`src/rtl/atm_session_ctrl.sv`:
```
// ATM session front-end: card/PIN check with lockout, one command per request to the core.
// Optional idle timeout of WAIT_PIN/MENU enabled by defining SESSION_TIMEOUT_EN.
module atm_session_ctrl #(
  parameter int MAX_TRIES   = 3,
  parameter int ACCT_W      = 4,
  parameter int AMT_W       = 10,
  parameter int PIN_W       = 4,
  parameter int TIMEOUT_CYC = 1024
) (
  input  logic              clk,
  input  logic              rst,
  input  logic              card_in,
  input  logic [ACCT_W-1:0] card_acct,
  input  logic              pin_valid,
  input  logic [PIN_W-1:0]  pin_value,
  output logic [ACCT_W-1:0] pin_lookup_acct,
  input  logic [PIN_W-1:0]  pin_lookup_val,
  input  logic              cmd_valid,
  input  logic [1:0]        cmd_select,
  input  logic [ACCT_W-1:0] cmd_dest_acct,
  input  logic [AMT_W-1:0]  cmd_amount,
  output logic              core_req_valid,
  input  logic              core_req_ready,
  output logic [1:0]        core_select,
  output logic [ACCT_W-1:0] core_origin,
  output logic [ACCT_W-1:0] core_purpose,
  output logic [AMT_W-1:0]  core_amount,
  input  logic              core_resp_valid,
  input  logic [1:0]        core_result,
  input  logic [AMT_W-1:0]  core_inventory,
  output logic              disp_valid,
  output logic [1:0]        disp_result,
  output logic [AMT_W-1:0]  disp_inventory,
  output logic              card_eject,
  output logic              acct_locked,
  output logic              session_active
);

  localparam int NACCT = 1 << ACCT_W;
  localparam logic [2:0] MAX_T = 3'(MAX_TRIES);

  typedef enum logic [2:0] {
    IDLE, WAIT_PIN, CHECK_PIN, MENU, ISSUE, WAIT_RESP
  } state_t;

  state_t            state_q, state_d;
  logic [ACCT_W-1:0] acct_q, acct_d;
  logic [PIN_W-1:0]  pin_q, pin_d;
  logic [2:0]        tries_q, tries_d;
  logic [NACCT-1:0]  lock_q, lock_d;
  logic [1:0]        sel_q, sel_d;
  logic [ACCT_W-1:0] dest_q, dest_d;
  logic [AMT_W-1:0]  amt_q, amt_d;
  logic [1:0]        res_q, res_d;
  logic [AMT_W-1:0]  inv_q, inv_d;
  logic              disp_q, disp_d;
  logic              eject_q, eject_d;
  logic              locked_q, locked_d;
  logic              active_q, active_d;

`ifdef SESSION_TIMEOUT_EN
  localparam int TMO_W = (TIMEOUT_CYC > 2) ? $clog2(TIMEOUT_CYC) : 1;
  localparam logic [TMO_W-1:0] TMO_LAST = TMO_W'(TIMEOUT_CYC - 1);
  logic [TMO_W-1:0] tmo_q, tmo_d;
  logic             evt;
`endif

  always_ff @(posedge clk) begin
    if (rst) begin
      state_q  <= IDLE;
      acct_q   <= '0;
      pin_q    <= '0;
      tries_q  <= '0;
      lock_q   <= '0;
      sel_q    <= '0;
      dest_q   <= '0;
      amt_q    <= '0;
      res_q    <= '0;
      inv_q    <= '0;
      disp_q   <= 1'b0;
      eject_q  <= 1'b0;
      locked_q <= 1'b0;
      active_q <= 1'b0;
    end else begin
      state_q  <= state_d;
      acct_q   <= acct_d;
      pin_q    <= pin_d;
      tries_q  <= tries_d;
      lock_q   <= lock_d;
      sel_q    <= sel_d;
      dest_q   <= dest_d;
      amt_q    <= amt_d;
      res_q    <= res_d;
      inv_q    <= inv_d;
      disp_q   <= disp_d;
      eject_q  <= eject_d;
      locked_q <= locked_d;
      active_q <= active_d;
    end
  end

`ifdef SESSION_TIMEOUT_EN
  always_ff @(posedge clk) begin
    if (rst) tmo_q <= '0;
    else     tmo_q <= tmo_d;
  end
`endif

  always_comb begin
    state_d  = state_q;
    acct_d   = acct_q;
    pin_d    = pin_q;
    tries_d  = tries_q;
    lock_d   = lock_q;
    sel_d    = sel_q;
    dest_d   = dest_q;
    amt_d    = amt_q;
    res_d    = res_q;
    inv_d    = inv_q;
    disp_d   = 1'b0;
    eject_d  = 1'b0;
    locked_d = 1'b0;
    active_d = active_q;
    unique case (state_q)
      IDLE: begin
        if (card_in) begin
          acct_d = card_acct;
          if (lock_q[card_acct]) begin
            locked_d = 1'b1;
            eject_d  = 1'b1;
          end else begin
            state_d = WAIT_PIN;
            tries_d = '0;
          end
        end
      end
      WAIT_PIN: begin
        if (pin_valid) begin
          pin_d   = pin_value;
          state_d = CHECK_PIN;
        end
      end
      CHECK_PIN: begin
        if (pin_q == pin_lookup_val) begin
          state_d  = MENU;
          active_d = 1'b1;
          tries_d  = '0;
        end else if (tries_q + 3'd1 >= MAX_T) begin
          tries_d        = tries_q + 3'd1;
          lock_d[acct_q] = 1'b1;
          locked_d       = 1'b1;
          eject_d        = 1'b1;
          state_d        = IDLE;
        end else begin
          tries_d = tries_q + 3'd1;
          state_d = WAIT_PIN;
        end
      end
      MENU: begin
        if (cmd_valid) begin
          sel_d  = cmd_select;
          dest_d = cmd_dest_acct;
          amt_d  = cmd_amount;
          if (cmd_select == 2'b11) begin
            eject_d  = 1'b1;
            active_d = 1'b0;
            state_d  = IDLE;
          end else begin
            state_d = ISSUE;
          end
        end
      end
      ISSUE: begin
        if (core_req_ready) state_d = WAIT_RESP;
      end
      WAIT_RESP: begin
        if (core_resp_valid) begin
          res_d   = core_result;
          inv_d   = core_inventory;
          disp_d  = 1'b1;
          state_d = MENU;
        end
      end
      default: state_d = IDLE;
    endcase

`ifdef SESSION_TIMEOUT_EN
    // Any accepted input restarts the idle count; ISSUE/WAIT_RESP hold it.
    tmo_d = tmo_q;
    evt = (state_q == IDLE && card_in) ||
          (state_q == WAIT_PIN && pin_valid) ||
          (state_q == MENU && cmd_valid);
    if (evt) begin
      tmo_d = '0;
    end else if (state_q == WAIT_PIN || state_q == MENU) begin
      if (tmo_q == TMO_LAST) begin
        tmo_d    = '0;
        state_d  = IDLE;
        eject_d  = 1'b1;
        active_d = 1'b0;
        tries_d  = '0;
      end else begin
        tmo_d = tmo_q + 1'b1;
      end
    end
`endif
  end

  assign pin_lookup_acct = acct_q;
  assign core_req_valid  = (state_q == ISSUE);
  assign core_select     = sel_q;
  assign core_origin     = acct_q;
  assign core_purpose    = dest_q;
  assign core_amount     = amt_q;
  assign disp_valid      = disp_q;
  assign disp_result     = res_q;
  assign disp_inventory  = inv_q;
  assign card_eject      = eject_q;
  assign acct_locked     = locked_q;
  assign session_active  = active_q;

endmodule
```
`config.mk`:
```
export PLATFORM = asap7
export DESIGN_NAME = atm_session_ctrl
export DESIGN_NICKNAME = d
export VERILOG_FILES = /design/src/rtl/atm_session_ctrl.sv
export SDC_FILE = /design/constraint.sdc
export NUM_CORES = 1
export LEC_CHECK = 0
export ABC_AREA = 1
export ABC_CLOCK_PERIOD_IN_PS = 540
export BUFFER_PORTS_ARGS = -buffer_cell BUFx2_ASAP7_75t_R
export CAP_MARGIN = 25
export CORE_MARGIN = 1
export CORE_UTILIZATION = 40
export CORNER = WC
export CTS_BUF_LIST = BUFx4_ASAP7_75t_R BUFx8_ASAP7_75t_R
export CTS_CLUSTER_SIZE = 12
export DETAILED_ROUTE_END_ITERATION = 8
export GPL_TIMING_DRIVEN = 0
export MAX_ROUTING_LAYER = M5
export SETUP_SLACK_MARGIN = 20.0
export SLEW_MARGIN = 5
export SYNTH_ARGS = -nofsm -noshare
export SYNTH_HDL_FRONTEND = slang
export SYNTH_SLANG_ARGS = --single-unit
```
`constraint.sdc`:
```
# times in ps, capacitances in fF
create_clock -name clk -period 540 [get_ports clk]
set_input_delay 54 -clock clk [delete_from_list [all_inputs] [get_ports clk]]
set_output_delay 54 -clock clk [all_outputs]
set_load 3 [all_outputs]
```
==> flow_summary.ini, run 1 <==
[routing]
drc = 0
wl_per_cell_um = 1.58
drt_pass1_iterations = 4
detail-route-antenna-nets = 0
detail_route.iter0.violations = 71
m3_routed_wl_um = 400
routedLengthm2_um = 403
wl_um = 923
detailroute.wirelength.m4_um = 62
vias = 3407
vias_per_cell = 5.82

[synth]
synthesis.area_sq_um = 47.8
synth-async-reset-ratio_pct = 0
dominantRegCellSynth = DFFHQNx1
ys_seq_elements = 62
synth.top_cells.by_area = DFFHQNx1 38%, OA21x2 9.2%, AOI21x1 8.8%
yosys.cell_types.count = 27
most_area_hungry_cell_type_in_the_yosys_netlist = DFFHQNx1
yosys.area.top_type_share_pct = 37.8
number_of_instances_in_the_synthesized_netlist = 388
sequential_fraction_of_the_synthesis_area_pct = 37.8
yosysWarnings = 1
post-synth-top-count-cell = INVx1
avg_cell_area_syn_sq_um = 0.123
synth.net_count = 435
synth_common_cells = 67 x INVx1, 62 x DFFHQNx1, 43 x OA21x2

[floorplanning]
die_width_um = 12.9
io-pin-count = 88
chipHeight_um = 12.9
initial_utilization_pct = 40.8
placementRows = 40
core_sq_um = 117
floorplan.die_area_sq_um = 167

[sta]
final.setup_skew_ps = 5.20
max_slew.worst_pin.slew_ps = 123
max-slew-margin-rel_pct = 61.5
final_setup_violations = 0
final_max_slew_viol_count = 0
max_freq_mhz = 2360
fin_crit_ps = 423
rsz0062_at_grt = no
hold_viol = 0
timing.final.crit_share_pct = 78.3
finalSetupTns_ps = 0

[clock_tree]
number_of_levels_in_the_clock_h_tree = 3
clk_pin_slew_worst_paths_ps = 30
clockRootBuffer = BUFx4
ctsResizeCount = 0
clk-insertion-delay-late_ps = 88
tritoncts = done
cts.sink_count = 62
cts.path.max_buffers = 2
numCtsBuffers = 9

[hold_path]
holdPathStages = 2
hold_end = core_select[1]
worstHoldStart = cmd_select[1]
holdCritPathClass = input pin to register

[placement]
buffer_ports.inserted = 85
place.gp.congestion = 0.579
dp.final_hpwl_um = 737

[setup_path]
critical-path-top-cell-by-count = NAND2x2
worstPathCellList = INVx4, NAND2x2, NOR2x2, NAND2x2, BUFx3, OA211x2, BUFx6f
worst-r2r-setup-slack_ps = 117
crit_path_end_kind = register
crit_path_max_incr_delay_ps = 129
reg2reg_depth = 7
timing.critical_path.from_type = register
rr_startpoint = state_q[0]
cp_max_fo = 10
timing.critical_path.arrival_ps = 494
r2r-end = disp_inventory[7]
crit_path_top_delay_cell = DFFHQNx1
timing_worst_setup_path_type = register to register
critPathRequiredTime_ps = 611

[global_routing]
grt_max_degree = 11
grt_pass1_wl_um = 1510
grt.overflow.total = 0
global_route.usage.total_pct = 9.27
first_global_vias = 3314

[power_and_ir_drop]
vdd_drop_max_v = 0.00132
p_per_area_nw_per_um2 = 4140
p_leak_nw = 841

[job]
maxCapViolations = 0

[finish]
layout.nets = 547
layout-drive-gt1-share_pct = 45.9
antennaDiodeCount = 0
final_core_utilization_pct = 50.5
area_growth_syn_to_layout_pct = 23.8

[outcome]
run_status = finished clean
-- kinds of logic after synthesis --
| kind of cell | share of synthesized area [%] |
|---|---|
| flip-flops | 37.8 |
| AND/OR/NAND/NOR | 20.3 |
| AO/OA/AOI/OAI | 26.6 |
| XOR/XNOR | 1.34 |
| buffers and inverters | 13.9 |
-- worst max-delay path by stage --
stage	from	endpoint	slack, ps	cells past startpoint
finish	state_q[0]	disp_inventory[7]	117	7
global route	state_q[1]	lock_q[7]	100	8
CTS	state_q[0]	disp_inventory[7]	115	7
detailed placement	state_q[0]	disp_result[0]	118	7
global placement	state_q[0]	disp_result[0]	113	7
floorplan	state_q[0]	disp_inventory[8]	152	7
-- cell usage in the layout (no fill, tap or decap), types with 2 or more instances in the layout --
| cell | count |
|---|---|
| AND2x2 | 10 |
| AND3x1 | 6 |
| AO21x1 | 10 |
| AOI21x1 | 36 |
| BUFx2 | 119 |
| BUFx3 | 2 |
| BUFx4 | 9 |
| BUFx6f | 10 |
| BUFx8 | 3 |
| DFFHQNx1 | 62 |
| INVx1 | 67 |
| INVx2 | 5 |
| INVx4 | 3 |
| NAND2x1 | 34 |
| NAND2x2 | 4 |
| NAND3x1 | 4 |
| NOR2x1 | 17 |
| NOR2x2 | 4 |
| OA211x2 | 12 |
| OA21x2 | 43 |
| OAI21x1 | 16 |
| OR3x1 | 17 |
| OR4x1 | 3 |
| XOR2x2 | 4 |
-- routing by layer --
metal	GRT usage [%]	up-vias	part of all wire, %
M1	-	1453	-
M2	16.3	1740	44
M3	12.5	153	43
M4	2.89	61	6.7
M5	3.48	0	6.1
M6	-	0	0
M7	-	-	0
-- flip-flops by register name, summed over array words and instances, names as in the netlist --
register	cells
acct_locked	1
card_eject	1
core_amount	10
core_origin	4
core_purpose	4
core_select	2
disp_inventory	10
disp_result	2
disp_valid	1
lock_q	16
pin_q	4
session_active	1
state_q	3
tries_q	3
-- stage by stage --
step | instance area [sq um] | total power [mW] | instances | hold slack [ps] | setup WS, ps
floorplan | 47.8 | 0.159 | 388 | 71.1 | 152
global placement | 56.3 | 0.171 | 553 | 78.3 | 113
detailed placement | 56.3 | 0.172 | 553 | 79.0 | 118
CTS | 59.1 | 0.247 | 584 | 0.491 | 115
global route | 59.2 | 0.253 | 585 | 1.41 | 99.7
finish | 59.2 | 0.245 | 585 | 7.33 | 117
-- area by class of cell --
class / instances / area, sq um
clock inverters: 4 / 0.233
well taps: 80 / 2.33
plain buffers: 32 / 3.32
clock buffers: 12 / 1.44
fillers: 666 / 58.1
flip-flops and latches: 62 / 18.1
inverters: 72 / 3.32
repair buffers: 101 / 7.36
multi-input cells: 222 / 23.1
-- where the power goes --
group          switching, mW  total [mW]  internal, mW
logic                 0.0298      0.0529        0.0225
clock network         0.0365      0.0759        0.0394
registers            0.00360       0.116         0.112
-- timing repair --
| action | in CTS | in global routing |
|---|---|---|
| hold buffers | 15 | 1 |
| setup buffers | 0 | 0 |
| endpoints found under the hold margin | 17 | 1 |
-- worst max-delay path: cells and delay by family, from the launching register on --
kind	cells	cell delay, ps
AO/OA/AOI/OAI	1	47
buffers and inverters	3	120
flip-flops	1	129
AND/OR/NAND/NOR	3	103
(Power assumes the default switching activity.)
==> run 2, diff against run 1 <==
Settings changed: ABC_CLOCK_PERIOD_IN_PS 540 to 420.
Clock period 540 ps to 420 ps, I/O delays scaled along.
==> run 2 against run 1 <==
  * Total power rose by 31%
  * Final cell count rose by 2.7%
  * First-iteration DRC count rose by 37%
  * Clock power rose by 29%
  * Non-clock buffer count rose by 16
  * Cell area rose by 2.4%
  * Sequential share of layout area fell by 0.68 points
  * Critical path depth rose by 1
  * Largest power group unchanged
==> flow_summary.ini, run 2 (synthesized netlist as in run 1, its figures left out) <==
[outcome]
run_status = finished clean

[routing]
wl_per_cell_um = 1.56
detail-route-antenna-nets = 0
detail_route.iter0.violations = 97
drc = 0
vias = 3475
drt_pass1_iterations = 4
wl_um = 936
vias_per_cell = 5.78

[floorplanning]
core_sq_um = 117
initial_utilization_pct = 40.8
die_width_um = 12.9
placementRows = 40
floorplan.die_area_sq_um = 167
io-pin-count = 88
chipHeight_um = 12.9

[sta]
whs_ps = 5.32
final_max_slew_viol_count = 0
rsz0062_at_grt = no
max_freq_mhz = 2590
hold_viol = 0
timing.final.crit_share_pct = 91.8
final.setup_skew_ps = 4.97
max-slew-margin-rel_pct = 69.1
fin_crit_ps = 386
final_setup_violations = 0
fin_ws_ps = 34.3
max_slew.worst_pin.slew_ps = 99.0

[finish]
area_growth_syn_to_layout_pct = 26.8
layout.nets = 563
design_area_sq_um = 60.6
layout-drive-gt1-share_pct = 48.0
max_flop_register = lock_q
largest_reg_flops = 16
layout.cells.most_common = BUFx2
antennaDiodeCount = 0
layout_common_cells = 132 x BUFx2, 67 x INVx1, 60 x DFFHQNx1

[setup_path]
critical_path.startpoint = state_q[1]
crit_path_end_kind = register
timing.critical_path.from_type = register
rr_startpoint = state_q[1]
timing.critical_path.arrival_ps = 472
cp_max_fo = 6
timing_worst_setup_path_type = register to register
critPathRequiredTime_ps = 506

[placement]
placement.cell_area_sq_um = 56.3
pre_cts_slack_ps = -2.24
buffer_ports.inserted = 85
place.gp.congestion = 0.579
dp.final_hpwl_um = 737

[power_and_ir_drop]
fin_total_pwr_mw = 0.319
p_per_area_nw_per_um2 = 5270
p_leak_nw = 875
vdd_drop_max_v = 0.00172

[global_routing]
grt_max_degree = 11
grt_use_m3_pct = 12.6
global_route.usage.total_pct = 9.28
grt_pass1_wl_um = 1510
first_global_vias = 3341
m2_usage_pct = 16.3
top_usage_layer = M2
grtUsagem4_pct = 2.93
grt.overflow.total = 0

[clock_tree]
numCtsBuffers = 9
number_of_levels_in_the_clock_h_tree = 3
clk_pin_slew_worst_paths_ps = 31
clockRootBuffer = BUFx4
clk-insertion-delay-late_ps = 88
cts.sink_count = 62
tritoncts = done
cts.path.max_buffers = 2

[hold_path]
holdCritPathClass = input pin to register
worstHoldStart = rst

[job]
maxCapViolations = 0
## run 2: cell types whose count changed in the layout (fill, tap and decap cells not counted)
cell,change
BUFx2,+13
BUFx6f,+3
DFFHQNx1,-2
DFFHQNx2,+2
BUFx3,-1
BUFx4f,+1
## run 2: per-layer routing
metal / vias to the layer above / routed length (um)
M1: 1485 / -
M2: 1783 / 409
M3: 148 / 409
M4: 59 / 62
M5: 0 / 54
M6: 0 / 0
M7: - / 0
## run 2: timing repair
item	4_1_cts	5_1_grt
endpoints found under the setup margin	23	19
setup buffers	2	11
pin swaps	0	2
resized for setup	2	1
hold endpoints to repair	21	1
hold buffers	18	1
## run 2: power by group
part / internal, mW / switching (mW)
Sequential: 0.144 / 0.00417
Clock: 0.0506 / 0.0472
Combinational: 0.0325 / 0.0397
Total: 0.227 / 0.0911
## run 2: final timing paths
path	endpoint	slack, ps	cells after the start
setup / recovery	disp_inventory[1]	34	8
hold / removal	tries_q[2]	5	3
setup reg to reg	disp_inventory[1]	34	8
hold reg to reg	lock_q[10]	79	1
## run 2: per-stage QoR
stage,TNS [ps],utilization [%],std cells
final,0,51.7,601
after global routing,0,51.7,601
after CTS,0,50.8,589
after detailed placement,-14.3,48.0,553
after global placement,-63.2,48.0,553
after floorplan,0,-,388
## run 2: layout make-up
type / instances / area (sq um)
Tap cell: 80 / 2.33
Clock inverter: 4 / 0.233
Buffer: 32 / 3.35
Clock buffer: 12 / 1.44
Multi-Input combinational cell: 222 / 23.1
Sequential cell: 62 / 18.1
Timing Repair Buffer: 117 / 8.75
Inverter: 72 / 3.32
Fill cell: 669 / 56.6
## run 2: worst max-delay path, stage by stage (launching register included)
cell and delay [ps]:
DFFHQNx2 114, BUFx6f 41, NAND2x2 25, NOR2x2 23, NAND2x2 38, BUFx2 45
NAND2x1 13, OA211x2 52, BUFx2 30
==> run 3, diff against run 2 <==
Settings changed: ABC_AREA 1 to default.
==> run 3 against run 2 <==
  * Fmax is 3.4% lower
  * Worst setup slack worse by 13 ps
  * Global-route usage increased by 0.17 points
  * Routed wire length down 0.75%
  * Largest power group unchanged
==> flow_summary.ini, run 3 <==
[finish]
fill_cell_total_of_the_finished_layout = 571
layout_common_cells = 150 x BUFx2, 62 x DFFHQNx1, 57 x INVx1
layout.nets = 521
layout.cells.most_common = BUFx2
area_growth_syn_to_layout_pct = 26.3
max_flop_register = lock_q
largest_reg_flops = 16
antennaDiodeCount = 0
layout-drive-gt1-share_pct = 52.8
final_core_utilization_pct = 52.3
finalNonFillerCells = 555

[synth]
yosys.area.top_type_share_pct = 40.4
ys_seq_elements = 62
synth-async-reset-ratio_pct = 0
synth_common_cells = 62 x DFFHQNx1, 59 x INVx1, 54 x BUFx2
synth.net_count = 408
number_of_instances_in_the_synthesized_netlist = 361
post-synth-top-count-cell = DFFHQNx1
sequential_fraction_of_the_synthesis_area_pct = 40.4
most_area_hungry_cell_type_in_the_yosys_netlist = DFFHQNx1
avg_cell_area_syn_sq_um = 0.124
yosysWarnings = 1
dominantRegCellSynth = DFFHQNx1
synth.top_cells.by_area = DFFHQNx1 40%, OA211x2 12%, NAND2x1 9.6%
yosys.cell_types.count = 29
synthesis.area_sq_um = 44.7

[setup_path]
crit_path_max_incr_delay_ps = 87
rr_startpoint = lock_q[7]
cp_num_cells = 8
crit_path_top_delay_cell = DFFHQNx1
crit_path_end_kind = register
critical_path.endpoint = tries_q[1]
reg2reg_depth = 8
worstPathCellList = NAND2x1, OA211x2, OA33x2, AND3x2, BUFx6f, OR3x1, AO32x1, BUFx3
timing.critical_path.from_type = register
timing.critical_path.arrival_ps = 487
r2r-end = tries_q[1]
critical_path.startpoint = lock_q[7]
timing_worst_setup_path_type = register to register
cp_max_fo = 7
worst-r2r-setup-slack_ps = 21
critPathRequiredTime_ps = 508
worstPathBufferInverterCount = 2
critical-path-top-delay-family = compound AO/OA/AOI/OAI gates

[sta]
max_freq_mhz = 2510
max_slew.worst_pin.slew_ps = 104
fin_crit_ps = 399
final.setup_skew_ps = 5.39
fin_ws_ps = 20.9
final_max_slew_viol_count = 0
timing.final.crit_share_pct = 95.0
final_setup_violations = 0
rsz0062_at_grt = yes
whs_ps = 11.0
hold_viol = 0
max-slew-margin-rel_pct = 67.5

[routing]
wl_per_cell_um = 1.67
detail-route-antenna-nets = 0
drc = 0
vias_per_cell = 6.10
routedLengthm2_um = 381
detailroute.wirelength.m4_um = 83
vias = 3384
drt_pass1_iterations = 5
m3_routed_wl_um = 417
wl_um = 929
detail_route.iter0.violations = 94

[clock_tree]
cts.path.max_buffers = 2
clk-insertion-delay-late_ps = 91
cts.sink_count = 62
number_of_levels_in_the_clock_h_tree = 3
tritoncts = done
clockRootBuffer = BUFx4
cts_hold_buf = 0
numCtsBuffers = 9
clk_pin_slew_worst_paths_ps = 32

[floorplanning]
chipHeight_um = 12.6
placementRows = 38
initial_utilization_pct = 41.4
core_sq_um = 108
floorplan.die_area_sq_um = 158
io-pin-count = 88
die_width_um = 12.6

[outcome]
run_status = finished clean

[power_and_ir_drop]
netSwitchingPower_mw = 0.145
seq_power_share_pct = 40.3
p_per_area_nw_per_um2 = 7630
fin_total_pwr_mw = 0.431
comb_power_share_pct = 38.8
vdd_drop_max_v = 0.00321
p_leak_nw = 803
cell_internal_pwr_mw = 0.285
power_frac_clock_pct = 20.9
power.switching_fraction_pct = 33.7

[job]
maxCapViolations = 0

[placement]
pre_cts_slack_ps = -10.4
buffer_ports.inserted = 85
place.gp.congestion = 0.590
post-place-cells = 522
dp.final_hpwl_um = 699

[global_routing]
grt_pass1_wl_um = 1490
global_route.usage.total_pct = 9.45
first_global_vias = 3299
grt_max_degree = 12
grt.overflow.total = 0

[hold_path]
holdCritPathClass = input pin to register
-- run 3: changes by cell type in the layout (fill, tap and decap cells not counted), sizes merged, moves of 12 or more --
cell / previous run / this run
OAI22: 0 / 14
OAI21: 16 / 2
BUF: 161 / 173
OA21: 43 / 9
AOI21: 36 / 3
NOR2: 21 / 5
OA211: 12 / 45
-- run 3: power by group through the flow --
stage	combinational (mW)	clock, mW	sequential, mW
2_1_floorplan	0.123	0	0.178
3_3_place_gp	0.151	0	0.179
3_5_place_dp	0.151	0	0.179
4_1_cts	0.163	0.0918	0.174
5_1_grt	0.175	0.0971	0.175
6_report	0.167	0.0902	0.174
-- run 3: worst register-to-register path, stage delays in order (launching register included) --
cell      delay, ps
DFFHQNx1         87
NAND2x1          16
OA211x2          53
OA33x2           66
AND3x2           33
BUFx6f           29
OR3x1            42
AO32x1           44
BUFx3            28
-- run 3: layout make-up --
| class | count | area, sq um | area share (%) |
|---|---|---|---|
| timing repair buffer | 104 | 7.67 | 13.6 |
| clock buffer | 10 | 1.02 | 1.81 |
| multi-input combinational | 179 | 19.4 | 34.3 |
| tap | 76 | 2.22 | 3.92 |
| inverter | 59 | 2.61 | 4.62 |
| clock inverter | 6 | 0.452 | 0.800 |
| sequential | 62 | 18.1 | 32.0 |
| buffer | 59 | 5.07 | 8.98 |
-- run 3: what timing repair did --
| item | in CTS | in global routing |
|---|---|---|
| endpoints found under the hold margin | 0 | 0 |
| resized for setup | 17 | 4 |
| setup endpoints to repair | 49 | 31 |
| cloned | 0 | 0 |
| setup buffers | 14 | 5 |
| pin swaps | 8 | 14 |
-- run 3: metal layers --
| metal | track usage [%] | part of all wire (%) |
|---|---|---|
| M7 | - | 0 |
| M6 | - | 0 |
| M5 | 3.64 | 5.0 |
| M4 | 3.28 | 8.9 |
| M3 | 13.4 | 45 |
| M2 | 15.5 | 41 |
-- run 3: worst min path at each step --
stage	from	to	depth (start not counted)
final	rst	lock_q[14]	3
after global routing	rst	lock_q[14]	3
after CTS	rst	lock_q[14]	3
after detailed placement	lock_q[0]	lock_q[0]	1
after global placement	lock_q[12]	lock_q[12]	1
after floorplan	lock_q[14]	lock_q[14]	1
-- run 3: through the flow --
stage | area, sq um | setup TNS [ps]
after floorplan | 44.8 | 0
after global placement | 53.2 | -205
after detailed placement | 53.2 | -226
after CTS | 56.1 | 0
after global routing | 56.5 | 0
final | 56.5 | 0
-- run 3: logic make-up (layout without fill, tap and decap cells) --
kind of cell	Yosys count	after routing	synth area share [%]
AOI/OAI and AO/OA	83	83	22.7
xor gates and xnor gates	4	4	1.43
buffers and inverters	120	238	17.0
DFF	62	62	40.4
and+or+nand+nor	92	92	18.5
